$ cat src/rtl/process_scheduler_if.sv
`default_nettype none
// ============================================================================
// Module      : process_scheduler_if
// Description : Grant/status bundle between the scheduler and the per-process
//               datapaths. master = scheduler side, slave = process side.
// Revision    : 1.0 - initial release
// ============================================================================
interface process_scheduler_if #(
    parameter int N_PROC = 4,
    parameter int RC_W   = 8,
    parameter int IDX_W  = (N_PROC > 1) ? $clog2(N_PROC) : 1
) ();
    logic                     proc_init;
    logic [N_PROC-1:0]        proc_enable;
    logic [IDX_W-1:0]         proc_current;
    logic [N_PROC-1:0]        proc_stop;
    logic [N_PROC*RC_W-1:0]   proc_rc;

    modport master (
        output proc_init, proc_enable, proc_current,
        input  proc_stop, proc_rc
    );

    modport slave (
        input  proc_init, proc_enable, proc_current,
        output proc_stop, proc_rc
    );
endinterface
`default_nettype wire

$ cat src/rtl/process_scheduler.sv
`default_nettype none
// ============================================================================
// Module      : process_scheduler
// Description : Fixed round-robin one-grant-per-clock process scheduler with
//               step counting, halt/step-limit detection and return code.
//               Optional macro SCHED_SKIP_STOPPED_EN: stopped processes are
//               passed over instead of granted.
// Revision    : 1.0 - initial release
// ============================================================================
module process_scheduler #(
    parameter int N_PROC    = 4,
    parameter int MAX_STEPS = 100,
    parameter int RC_W      = 8,
    parameter int IDX_W     = (N_PROC > 1) ? $clog2(N_PROC) : 1
) (
    input  logic                 clock,
    input  logic                 reset,
    input  logic                 start,
    process_scheduler_if.master  bus,
    output logic [31:0]          step,
    output logic                 step_pulse,
    output logic                 running,
    output logic                 done,
    output logic                 timeout,
    output logic [RC_W-1:0]      return_code
);
    localparam logic [1:0] S_IDLE = 2'd0;
    localparam logic [1:0] S_INIT = 2'd1;
    localparam logic [1:0] S_RUN  = 2'd2;
    localparam logic [1:0] S_DONE = 2'd3;

    logic [1:0]        state_q,   state_d;
    logic [IDX_W-1:0]  cur_q,     cur_d;
    logic [N_PROC-1:0] enable_q,  enable_d;
    logic              init_q,    init_d;
    logic [31:0]       step_q,    step_d;
    logic              pulse_q,   pulse_d;
    logic              running_q, running_d;
    logic              done_q,    done_d;
    logic              timeout_q, timeout_d;
    logic [RC_W-1:0]   rc_q,      rc_d;

    logic [IDX_W-1:0]  next_idx;
    logic              wrap;
    logic              all_stop;
    logic [RC_W-1:0]   rc_low;
    logic [31:0]       step_inc;

`ifdef SCHED_SKIP_STOPPED_EN
    int                cand;
    logic [IDX_W-1:0]  cand_idx;
    logic              found;

    // Search forward from cur+1, wrapping; cur itself is the last candidate.
    always_comb begin
        next_idx = '0;
        cand     = 0;
        cand_idx = '0;
        found    = 1'b0;
        for (int k = 1; k <= N_PROC; k++) begin
            cand = int'(cur_q) + k;
            if (cand >= N_PROC)
                cand = cand - N_PROC;
            cand_idx = IDX_W'(cand);
            if (!found && !bus.proc_stop[cand_idx]) begin
                next_idx = cand_idx;
                found    = 1'b1;
            end
        end
        wrap = (next_idx <= cur_q);
    end
`else
    always_comb begin
        wrap     = (int'(cur_q) == N_PROC - 1);
        next_idx = wrap ? '0 : cur_q + IDX_W'(1);
    end
`endif

    assign all_stop = &bus.proc_stop;
    assign step_inc = (step_q == 32'hFFFF_FFFF) ? step_q : step_q + 32'd1;

    // Descending scan so the lowest nonzero index is the one left standing.
    always_comb begin
        rc_low = '0;
        for (int i = N_PROC - 1; i >= 0; i--) begin
            if (bus.proc_rc[i*RC_W +: RC_W] != '0)
                rc_low = bus.proc_rc[i*RC_W +: RC_W];
        end
    end

    always_comb begin
        state_d   = state_q;
        cur_d     = cur_q;
        enable_d  = enable_q;
        init_d    = 1'b0;
        step_d    = step_q;
        pulse_d   = 1'b0;
        running_d = running_q;
        done_d    = done_q;
        timeout_d = timeout_q;
        rc_d      = rc_q;
        case (state_q)
            S_IDLE, S_DONE: begin
                if (start) begin
                    state_d   = S_INIT;
                    init_d    = 1'b1;
                    step_d    = '0;
                    done_d    = 1'b0;
                    timeout_d = 1'b0;
                    rc_d      = '0;
                end
            end
            S_INIT: begin
                // proc_init clears every stop flag, so index 0 is always live here.
                state_d     = S_RUN;
                step_d      = '0;
                cur_d       = '0;
                enable_d    = '0;
                enable_d[0] = 1'b1;
                running_d   = 1'b1;
            end
            S_RUN: begin
                if (wrap) begin
                    step_d  = step_inc;
                    pulse_d = 1'b1;
                end
                if (all_stop || (wrap && step_inc == 32'(MAX_STEPS))) begin
                    state_d   = S_DONE;
                    enable_d  = '0;
                    running_d = 1'b0;
                    done_d    = 1'b1;
                    timeout_d = !all_stop;
                    rc_d      = all_stop ? rc_low : '0;
                end else begin
                    cur_d            = next_idx;
                    enable_d         = '0;
                    enable_d[next_idx] = 1'b1;
                end
            end
            default: state_d = S_IDLE;
        endcase
    end

    always_ff @(posedge clock or posedge reset) begin
        if (reset) begin
            state_q   <= S_IDLE;
            cur_q     <= '0;
            enable_q  <= '0;
            init_q    <= 1'b0;
            step_q    <= '0;
            pulse_q   <= 1'b0;
            running_q <= 1'b0;
            done_q    <= 1'b0;
            timeout_q <= 1'b0;
            rc_q      <= '0;
        end else begin
            state_q   <= state_d;
            cur_q     <= cur_d;
            enable_q  <= enable_d;
            init_q    <= init_d;
            step_q    <= step_d;
            pulse_q   <= pulse_d;
            running_q <= running_d;
            done_q    <= done_d;
            timeout_q <= timeout_d;
            rc_q      <= rc_d;
        end
    end

    assign bus.proc_init    = init_q;
    assign bus.proc_enable  = enable_q;
    assign bus.proc_current = cur_q;
    assign step             = step_q;
    assign step_pulse       = pulse_q;
    assign running          = running_q;
    assign done             = done_q;
    assign timeout          = timeout_q;
    assign return_code      = rc_q;
endmodule
`default_nettype wire

$ cat src/flat_wrapper.sv
// flat-port wrapper written by rule: the top's interface ports become plain ports
module process_scheduler_flat 
#(
    parameter int N_PROC    = 4,
    parameter int MAX_STEPS = 100,
    parameter int RC_W      = 8,
    parameter int IDX_W     = (N_PROC > 1) ? $clog2(N_PROC) : 1
)
  (clock, reset, start, step, step_pulse, running, done, timeout, return_code, bus_proc_init, bus_proc_enable, bus_proc_current, bus_proc_stop, bus_proc_rc);
  process_scheduler_if #(.N_PROC(N_PROC), .RC_W(RC_W), .IDX_W(IDX_W)) bus_i ();
  input  logic clock;
  input  logic reset;
  input  logic start;
  output logic [31:0] step;
  output logic step_pulse;
  output logic running;
  output logic done;
  output logic timeout;
  output logic [RC_W-1:0] return_code;
  output wire logic [$bits(bus_i.proc_init)-1:0] bus_proc_init;
  output wire logic [$bits(bus_i.proc_enable)-1:0] bus_proc_enable;
  output wire logic [$bits(bus_i.proc_current)-1:0] bus_proc_current;
  input wire logic [$bits(bus_i.proc_stop)-1:0] bus_proc_stop;
  input wire logic [$bits(bus_i.proc_rc)-1:0] bus_proc_rc;
  assign bus_proc_init = bus_i.proc_init;
  assign bus_proc_enable = bus_i.proc_enable;
  assign bus_proc_current = bus_i.proc_current;
  assign bus_i.proc_stop = bus_proc_stop;
  assign bus_i.proc_rc = bus_proc_rc;
  process_scheduler #(.N_PROC(N_PROC), .MAX_STEPS(MAX_STEPS), .RC_W(RC_W), .IDX_W(IDX_W)) u_core (.clock(clock), .reset(reset), .start(start), .bus(bus_i), .step(step), .step_pulse(step_pulse), .running(running), .done(done), .timeout(timeout), .return_code(return_code));
endmodule
$ cat config.mk
export PLATFORM = asap7
export DESIGN_NAME = process_scheduler_flat
export DESIGN_NICKNAME = d
export VERILOG_FILES = /design/src/rtl/process_scheduler_if.sv /design/src/rtl/process_scheduler.sv /design/src/flat_wrapper.sv
export SDC_FILE = /design/constraint.sdc
export NUM_CORES = 1
export LEC_CHECK = 0
export BUFFER_PORTS_ARGS = -buffer_cell BUFx2_ASAP7_75t_R
export CAP_MARGIN = 20
export CORE_ASPECT_RATIO = 1.25
export CORE_MARGIN = 1
export CORE_UTILIZATION = 35
export CORNER = TC
export CTS_CLUSTER_SIZE = 25
export DETAILED_ROUTE_END_ITERATION = 10
export HOLD_SLACK_MARGIN = 3.0
export SLEW_MARGIN = 5
export SYNTH_ARGS = -nofsm -noshare
export SYNTH_HDL_FRONTEND = slang
export SYNTH_SLANG_ARGS = --single-unit
$ cat constraint.sdc
# times in ps, capacitances in fF
create_clock -name clock -period 1170 [get_ports clock]
set_input_delay 58.5 -clock clock [delete_from_list [all_inputs] [get_ports clock]]
set_output_delay 58.5 -clock clock [all_outputs]
set_load 5 [all_outputs]
* Word-level counts from Yosys, hierarchy flattened
Index checks and enable logic that the tools add are counted.
** Word-level totals
- Flip-flop bits (word level) :: 53
- Input port bits :: 39
- Output and inout port bits :: 51
- Word-level logic and storage cells :: 75
** Operators by class
- Add/sub/neg operators :: 2
- Magnitude comparators :: 2
- Equality and inequality tests :: 10
- Mux-type cells :: 33
- Reduce and logical (&&, ||, !) cells :: 18
** Operators by type and width (count)
- two-way mux 32 bit :: 3
- case mux 32 bit (3 select lines) :: 1
- two-way mux 8 bit :: 7
- adder 32 x 1 -> 32 bit, second input constant :: 1
- equality test 32 bit, second input constant :: 1
- equality test 32 x 7 -> 1 bit, second input constant :: 1
- nonzero test 8 bit :: 4
- case mux 8 bit (2 select lines) :: 1
- two-way mux 1 bit :: 9
- two-way mux 2 bit :: 4
- case mux 4 bit (2 select lines) :: 1
- AND reduction 2 bit :: 4
- case mux 1 bit (2 select lines) :: 3
- case mux 2 bit (3 select lines) :: 1
- equality test 2 x 1 -> 1 bit, second input constant :: 2
- equality test 2 bit, second input constant :: 2
- two-way mux 4 bit :: 1
- != test 2 x 1 -> 1 bit, second input constant :: 2
- != test 2 bit, second input constant :: 2
- case mux 2 bit (2 select lines) :: 1
- AND reduction 4 bit :: 1
- nonzero test 2 bit :: 2
- < comparator 2 x 3 -> 1 bit, second input constant :: 1
- AND reduction 3 bit :: 1
- 8 further kinds :: 9

* Longest topological paths before layout
Gate-level depths: netlist of the first run.
- Depth after elaboration :: 8
- Depth in mapped cells :: 11
- Mapped depth without buffers :: 8

* Worst setup path after synthesis of the first run
OpenSTA, ideal clock, no wires.
- Path type :: register to register
- Start :: register u_core.step_q[4] (netlist: u_core.step[4])
- End :: register u_core.state_q[0]
- Setup time :: 18.8 ps
- Data arrival time :: 415.7 ps
- Required time :: 1151.2 ps
- Path slack :: 735.5 ps
- Stages on the path, launching flop included :: 11
- Path buffers :: 2
- Period minus slack after synthesis :: 434.5 ps
- Cell sequence :: DFFASRHQNx1 > OR4x1 > BUFx6f > OR4x1 > XNOR2x2 > AND5x1 > AND5x1 > AND4x2 > OA22x2 > BUFx6f > AO21x2
** Between the ends
- Word-level cells in the longest chain between the ends :: 7
- Elaborated cells on any way between the ends :: 8
** RTL lines
- start: declaration :: RTL line process_scheduler.sv:36 : logic [31:0] step_q, step_d;
- start signal: assignment :: RTL line process_scheduler.sv:161 : step_q <= step_d;
- adder 32 x 1 -> 32 bit / equality test 32 bit (equally long branches) :: RTL line process_scheduler.sv:80 : assign step_inc = (step_q == 32'hFFFF_FFFF) ? step_q : step_q + 32'd1;
- two-way mux 32 bit (*) :: RTL line process_scheduler.sv:80
- equality test 32 x 7 -> 1 bit (*) :: RTL line process_scheduler.sv:127 : if (all_stop || (wrap && step_inc == 32'(MAX_STEPS))) begin
- logical AND 1 bit (*) :: RTL line process_scheduler.sv:127
- logical OR 1 bit (*) :: RTL line process_scheduler.sv:127
- != test 2 x 1 -> 1 bit (no line) (*)
- AND reduction 2 bit (no line) (*)
- end signal: assignment :: RTL line process_scheduler.sv:157 : state_q <= state_d;
- end: declaration :: RTL line process_scheduler.sv:32 : logic [1:0] state_q, state_d;
Mark *: on every way between the ends. The rest lies on a longest branch, timed or not.
A chain may end at the register's enable or synchronous reset.

* Final worst setup path of the first run
Same ends and word-level chain as after synthesis.

==> results.ini, run 1 <==
[clocking]
numCtsBuffers=5
clock_sinks=53
cts_max_level=2
ctsResizeCount=0
path_clk_slew_ps=30
hold_buffers=0
clk_latency_ps=61
cts_setup_buffers=0
cts_tree=done
clk_path_buf_depth=2
root_buffer=BUFx4

[power_and_ir_drop]
total_power_uw=179
leakage_nw=48.7
peakVddDrop_mv=0.885
powerDensity_nw_per_um2=2750

[sta]
relSlewSlack=0.238
worst_pin_slew_ps=244
fin_crit_ps=526
clock_skew_ps=5.65
setup_viol=0
setup_ws_ps=644
tns_ps=0
min_period_over_period=0.450
fmaxAchievable_mhz=1900
hold_ws_ps=21.0
finalHoldViolations=0
finalMaxSlewViolations=0
rsz0062_at_grt=no

[floorplanning]
pin_count=90
coreArea_um2=153
die_area_um2=210
rows=51
die_y_um=16.0
start_util=0.356
die_width_um=13.2

[synthesis]
synthArstFlopShare=1.00
ys_warn_count=1
synthCells=420
ys_seq_area_frac=0.368
yosysTopAreaCell=DFFASRHQNx1
synth_area_um2=54.5
synth-seq-cells=53
ys_top_cells_by_area=DFFASRHQNx1 37%, AO21x1 9.3%, OAI21x1 5.8%
ys_types=37
synth_ff_type=DFFASRHQNx1
syn_avg_cell_area_um2=0.130
synth_top_area_frac=0.368

[cells_and_area]
final_cell_mix=89 x BUFx2, 60 x INVx1, 58 x AO21x1, 53 x DFFASRHQNx1, 53 x TIEHIx1
diodes=0
area_growth_pct=19.0
nFillCells=803
finalNetCount=581
fin_util=0.423
drive_gt1_frac=0.274
final_common_cell=BUFx2

[route]
wl_m3_um=723
routed_wirelength_mm=1.40
m4_length_um=130
post_drt_wl_per_cell_um=2.17
dr.max_layer_used=M5
routedLengthm2_um=477
via_per_inst=7.14
vias=4605
drt_iter0_drc=133
drc_errors=0
ant_nets=0
drt_pre_antenna_iters=3

[setup_path]
required_ps=1217
cp-start-kind=flop
cp-end-kind=flop
worst-path-max-fanout=14
cp.arrival_ps=572
critPathKind=flop to flop

[placed_design]
gp_congestion=0.575
pre_cts_slack_ps=652
hpwl_mm=1.05
portBuffers=89

[grt]
grt_use_total=0.0799
grt_max_degree=54
grt_overflow=0
grt_pass1_wl_mm=2.15
grt_pass1_vias=4320

[hold_path]
hold_class=input pin to flop

[outcome]
status=finished, final reports clean

[run]
drv_cap=0

[cell families after synthesis]
| group | count (synthesis) | synth area share |
|---|---|---|
| compound gates | 146 | 0.294 |
| xor+xnor | 9 | 0.0265 |
| buf+inv | 88 | 0.0922 |
| flops | 53 | 0.368 |
| other cells | 1 | 0.000802 |
| simple gates | 123 | 0.218 |
[worst paths after layout]
check | cells after the start | slack (ps) | from | to
max | 8 | 644 | u_core.step[4] | u_core.state_q[0]
min | 3 | 21 | start | u_core.state_q[1]
max reg2reg | 8 | 644 | u_core.step[4] | u_core.state_q[0]
min reg2reg | 1 | 55 | u_core.return_code[2] | u_core.return_code[2]
max in group asynchronous | 2 | 1070 | reset | u_core.return_code[1]
min in group asynchronous | 2 | 50 | reset | u_core.step[10]
[cell usage after synthesis (7+ instances only)]
| cell | number |
|---|---|
| OA21x2 | 13 |
| OAI21x1 | 27 |
| XNOR2x2 | 9 |
| AO21x1 | 58 |
| OR2x2 | 10 |
| AND3x1 | 7 |
| DFFASRHQNx1 | 53 |
| OR4x1 | 21 |
| AO32x1 | 21 |
| OR3x1 | 24 |
| NOR2x1 | 17 |
| BUFx2 | 20 |
| AND2x2 | 8 |
| INVx1 | 61 |
| NAND2x1 | 15 |
[routing by layer]
metal	track usage	up-vias
M3	0.173	321
M7	0	-
M2	0.167	2533
M5	0.0266	0
M6	0	0
M1	-	1687
M4	0.0213	64
[registers in the layout (all words and copies together) (netlist names)]
signal / flops
u_core.timeout: 1
u_core.bus.proc_enable: 4
u_core.state_q: 2
u_core.step: 32
u_core.done: 1
u_core.step_pulse: 1
u_core.return_code: 8
u_core.bus.proc_init: 1
u_core.running: 1
u_core.bus.proc_current: 2
[stage by stage]
step,instances,cell area [um^2]
global placement,637,64.0
global route,645,64.9
detailed placement,637,64.0
CTS,645,64.9
finish,645,64.9
floorplan,472,56.8
[power by group]
group / switching (mW) / internal [mW]
logic: 0.0604 / 0.0330
registers: 0.00753 / 0.0478
clock network: 0.0176 / 0.0121
total: 0.0856 / 0.0929
[cell type report]
| cell class | count | area [um^2] | area share |
|---|---|---|---|
| Sequential cell | 53 | 20.1 | 0.310 |
| Tap cell | 102 | 2.97 | 0.0459 |
| Clock inverter | 2 | 0.146 | 0.00225 |
| Timing Repair Buffer | 90 | 6.58 | 0.101 |
| Clock buffer | 6 | 0.714 | 0.0110 |
| Inverter | 61 | 2.68 | 0.0414 |
| Multi-Input combinational cell | 278 | 29.4 | 0.453 |
| Tie cell | 53 | 2.32 | 0.0357 |
[critical path, stage by stage (launching register included)]
cell         delay [ps]
DFFASRHQNx1          79
OR4x1                77
OR3x1                72
OR3x1                97
AOI221x1             28
AND4x1               34
AND4x2               42
OA22x2               44
AO21x2               26
Note: power is estimated with default switching activity, not from simulation.
==> run 2, diff against run 1 <==
ABC_AREA = 1   (was unset)
clock period = 500 ps   (was 1170 ps; I/O delays follow)
==> run 2 against run 1 <==
Against the previous run:
- clock skew is essentially flat
- register-to-register slack lost 620 ps
- count of clock-buffer cells in the layout shrank 1
- combinational power grew 120%
- critical endpoint is now u_core.return_code[7]
- largest power group unchanged
- highest routed layer unchanged
==> results.ini, run 2 <==
[clocking]
clock_sinks=53
path_clk_slew_ps=33
root_buffer=BUFx4
cts_max_level=2
hold_buffers=26
numCtsBuffers=5
cts_tree=done
clk_latency_ps=62
clk_path_buf_depth=2
cts_setup_buffers=0
ctsResizeCount=0

[grt]
grt_overflow=0
grt_pass1_wl_mm=2.65
grt_pass1_vias=4971
grt_use_total=0.0827
grt_max_degree=54

[synthesis]
ys_types=32
synth_ff_type=DFFASRHQNx1
ys_top_cells_by_area=DFFASRHQNx1 30%, NOR2x1 14%, NAND2x1 12%
yosysTopAreaCell=DFFASRHQNx1
netlist_top_cells_count=107 x NOR2x1, 94 x NAND2x1, 81 x INVx1, 53 x DFFASRHQNx1, 42 x OAI21x1
ys_seq_area_frac=0.301
synth_most_common_cell=NOR2x1
synthCells=549
ys_warn_count=1
syn_avg_cell_area_um2=0.121
synth-seq-cells=53
synthArstFlopShare=1.00
synth_top_area_frac=0.301
synth_area_um2=66.6

[sta]
hold_ws_ps=8.59
clock_skew_ps=5.68
setup_viol=0
rsz0062_at_grt=no
relSlewSlack=0.275
fin_crit_ps=473
setup_ws_ps=27.3
fmaxAchievable_mhz=2120
finalMaxSlewViolations=0
min_period_over_period=0.945
finalHoldViolations=0
worst_pin_slew_ps=232
tns_ps=0

[power_and_ir_drop]
powerDensity_nw_per_um2=4870
peakVddDrop_mv=1.43
total_power_uw=394
leakage_nw=62.7

[route]
post_drt_wl_per_cell_um=2.02
m4_length_um=110
drt_iter0_drc=79
ant_nets=0
via_per_inst=6.24
wl_m3_um=914
vias=5177
routed_wirelength_mm=1.68
routedLengthm2_um=613
drt_pre_antenna_iters=3
drc_errors=0

[run]
drv_cap=0

[setup_path]
critPathSlowestCell=DFFASRHQNx1
cp-start-kind=flop
required_ps=556
cp.arrival_ps=529
cp-end-kind=flop
path_cells=NOR2x1, NAND2x2, NOR2x2, NAND2x2, NOR2x2, BUFx6f, AOI21x1, NAND2x1, NOR2x1, NAND2x1, NOR2x1, AOI21x1, OAI21x1, OAI21x1
critical_path.max_stage_delay_ps=88
worst-path-max-fanout=17
critPathKind=flop to flop
crit_path_frequent_cell=NOR2x1

[cells_and_area]
diodes=0
final_cell_mix=115 x BUFx2, 107 x NOR2x1, 94 x NAND2x1, 80 x INVx1
finalNetCount=755
drive_gt1_frac=0.252
largest_reg_flops=32
nFillCells=959
final_common_cell=BUFx2
stdcell_area_um2=80.9
area_growth_pct=21.4
fin_util=0.435
stdcell_count=829

[floorplanning]
rows=56
start_util=0.358
die_y_um=17.4
die_area_um2=250
coreArea_um2=186
pin_count=90
die_width_um=14.3

[placed_design]
dpl_cell_area_um2=78.2
pre_cts_slack_ps=39.4
portBuffers=89
dp.cells=795
hpwl_mm=1.39
gp_congestion=0.634

[hold_path]
hold_class=input pin to flop

[outcome]
status=finished, final reports clean

## run 2: worst paths after layout
kind                       slack, ps                  start                    end  depth (start not counted)
max                               27         u_core.step[4]  u_core.return_code[7]                         14
min                                9                  start      u_core.state_q[1]                          5
max reg2reg                       27         u_core.step[4]  u_core.return_code[7]                         14
min reg2reg                       55  u_core.return_code[4]  u_core.return_code[4]                          1
max in group asynchronous        439                  reset        u_core.step[17]                          2
min in group asynchronous         12                  reset         u_core.running                          2
## run 2: cells by family after synthesis
family | synth area share
flip-flops | 0.301
AND/OR/NAND/NOR | 0.363
buffers and inverters | 0.0812
other | 0.000656
AO/OA/AOI/OAI | 0.232
XOR/XNOR | 0.0217
## run 2: metal layers
layer | track usage | vias to the layer above | share of wire
M7 | 0 | - | 0
M6 | 0 | 0 | 0
M3 | 0.190 | 246 | 0.55
M5 | 0.0153 | 0 | 0.023
M2 | 0.175 | 2864 | 0.37
M1 | - | 2028 | -
M4 | 0.0158 | 39 | 0.066
## run 2: critical path: cells and delay by family (launching register included)
| kind | cells | cell delay, ps |
|---|---|---|
| AND/OR/NAND/NOR | 9 | 218 |
| AO/OA/AOI/OAI | 4 | 114 |
| buffers and inverters | 1 | 33 |
| flip-flops | 1 | 88 |
## run 2: layout make-up
type,count,area [um^2],area share
inverter,82,3.62,0.0447
clock buffer,5,0.510,0.00631
tap,112,3.27,0.0404
clock inverter,3,0.321,0.00397
multi-input combinational,392,41.1,0.508
timing repair buffer,129,9.67,0.120
sequential,53,20.1,0.248
tie,53,2.32,0.0287
## run 2: report_power, final
group	total, mW	internal [mW]	leakage [nW]	switching [mW]
Combinational	0.203	0.0588	53.9	0.144
Sequential	0.122	0.108	7.82	0.0144
Clock	0.0679	0.0222	1.01	0.0457
Total	0.394	0.189	62.7	0.205
==> run 3, diff against run 2 <==
BUFFER_PORTS_ARGS = -buffer_cell BUFx3_ASAP7_75t_R   (was -buffer_cell BUFx2_ASAP7_75t_R)
==> run 3 against run 2 <==
Against the previous run:
- register-to-register slack better by 10 ps
- flip-flop and latch count unchanged
- worst hold slack worse by 0.43 ps
- sequential share of layout area decreased by 0.56 points
- clock skew rose by 0.45 ps
- highest routed layer unchanged
==> results.ini, run 3 (synthesis results as in run 2) <==
[sta]
setup_ws_ps=37.4
fmaxAchievable_mhz=2160
rsz0062_at_grt=no
worst_pin_slew_ps=245
fin_crit_ps=463
finalMaxSlewViolations=0
min_period_over_period=0.925
finalHoldViolations=0
tns_ps=0
relSlewSlack=0.235
setup_viol=0
clock_skew_ps=6.13

[placed_design]
gp_congestion=0.628
portBuffers=89
pre_cts_slack_ps=48.9
hpwl_mm=1.40

[clocking]
path_clk_slew_ps=34
numCtsBuffers=5
ctsResizeCount=0
cts_tree=done
clk_path_buf_depth=2
cts_max_level=2
clk_latency_ps=62
cts_setup_buffers=0
hold_buffers=26
clock_sinks=53
root_buffer=BUFx4

[route]
ant_nets=0
post_drt_wl_per_cell_um=2.03
routed_wirelength_mm=1.70
via_per_inst=6.28
drt_iter0_drc=100
drt_pre_antenna_iters=4
drc_errors=0
vias=5241

[setup_path]
worst-path-max-fanout=9
cp.arrival_ps=519
critPathKind=flop to flop
cp-start-kind=flop
cp-end-kind=flop
required_ps=557

[cells_and_area]
final_cell_mix=107 x NOR2x1, 106 x BUFx3, 94 x NAND2x1, 80 x INVx1
diodes=0
finalNetCount=761
largest_reg_flops=32
drive_gt1_frac=0.259
final_common_cell=NOR2x1
area_growth_pct=24.2
nFillCells=998

[grt]
grt_use_total=0.0833
grt_pass1_wl_mm=2.65
grt_max_degree=54
grt_pass1_vias=4969
grt_overflow=0

[hold_path]
hold_class=input pin to asynchronous set/reset pin

[floorplanning]
die_y_um=17.4
pin_count=90
rows=56
die_width_um=14.3
start_util=0.358
coreArea_um2=186
die_area_um2=250

[power_and_ir_drop]
peakVddDrop_mv=1.67
powerDensity_nw_per_um2=4850
total_power_uw=402
leakage_nw=68.4

[run]
drv_cap=0

[outcome]
status=finished, final reports clean

-- run 3: cell types whose count changed in the layout (fill, tap and decap cells not counted) --
| cell | delta |
|---|---|
| BUFx2 | -88 |
| BUFx3 | +93 |
| BUFx6f | +1 |
-- run 3: final timing paths --
| check | from | endpoint | slack [ps] | cells after the start |
|---|---|---|---|---|
| setup reg to reg | u_core.step[8] | u_core.return_code[6] | 37 | 14 |
| hold / removal | reset | u_core.bus.proc_init | 8 | 2 |
| max in group asynchronous | reset | u_core.step[13] | 439 | 2 |
| min in group clock | bus_proc_rc[8] | u_core.return_code[0] | 11 | 6 |
| hold reg to reg | u_core.return_code[1] | u_core.return_code[1] | 54 | 1 |
| setup / recovery | u_core.step[8] | u_core.return_code[6] | 37 | 14 |
-- run 3: worst max-delay path: stages (launching register included) --
cell         delay [ps]
DFFASRHQNx1          83
NOR2x2               33
NAND2x1              34
NOR2x2               29
NAND2x2              34
NOR2x2               38
BUFx6f               36
AOI21x1              30
NAND2x1              15
NOR2x1               14
NAND2x1              11
NOR2x1               14
AOI21x1              12
OAI21x1              46
OAI21x1              19
-- run 3: layout make-up --
| cell class | instances | area (um^2) | share of cell area |
|---|---|---|---|
| multi-input combinational | 392 | 41.1 | 0.497 |
| sequential | 53 | 20.1 | 0.243 |
| timing repair buffer | 135 | 11.5 | 0.139 |
| inverter | 82 | 3.62 | 0.0437 |
| tap | 112 | 3.27 | 0.0395 |
| tie | 53 | 2.32 | 0.0280 |
| clock buffer | 5 | 0.510 | 0.00617 |
| clock inverter | 3 | 0.321 | 0.00388 |
-- run 3: stage by stage --
step / hold slack, ps / utilization / cell area (um^2) / instances
after floorplan: 32.0 / - / 68.9 / 601
after global placement: 50.1 / 0.430 / 80.0 / 800
after detailed placement: 50.6 / 0.430 / 80.0 / 800
after CTS: 3.98 / 0.444 / 82.7 / 834
after global routing: 11.3 / 0.445 / 82.8 / 835
final: 8.16 / 0.445 / 82.8 / 835
-- run 3: power by group --
group | switching (mW) | leakage (nW) | internal [mW]
clock network | 0.0462 | 1.01 | 0.0223
registers | 0.0143 | 7.82 | 0.108
logic | 0.144 | 59.6 | 0.0666
-- run 3: routing by layer --
metal | GRT usage | vias up | wire length [um]
M1 | - | 2040 | -
M2 | 0.177 | 2916 | 629
M3 | 0.190 | 247 | 913
M4 | 0.0163 | 38 | 114
M5 | 0.0179 | 0 | 42
M6 | 0 | 0 | 0
M7 | 0 | - | 0
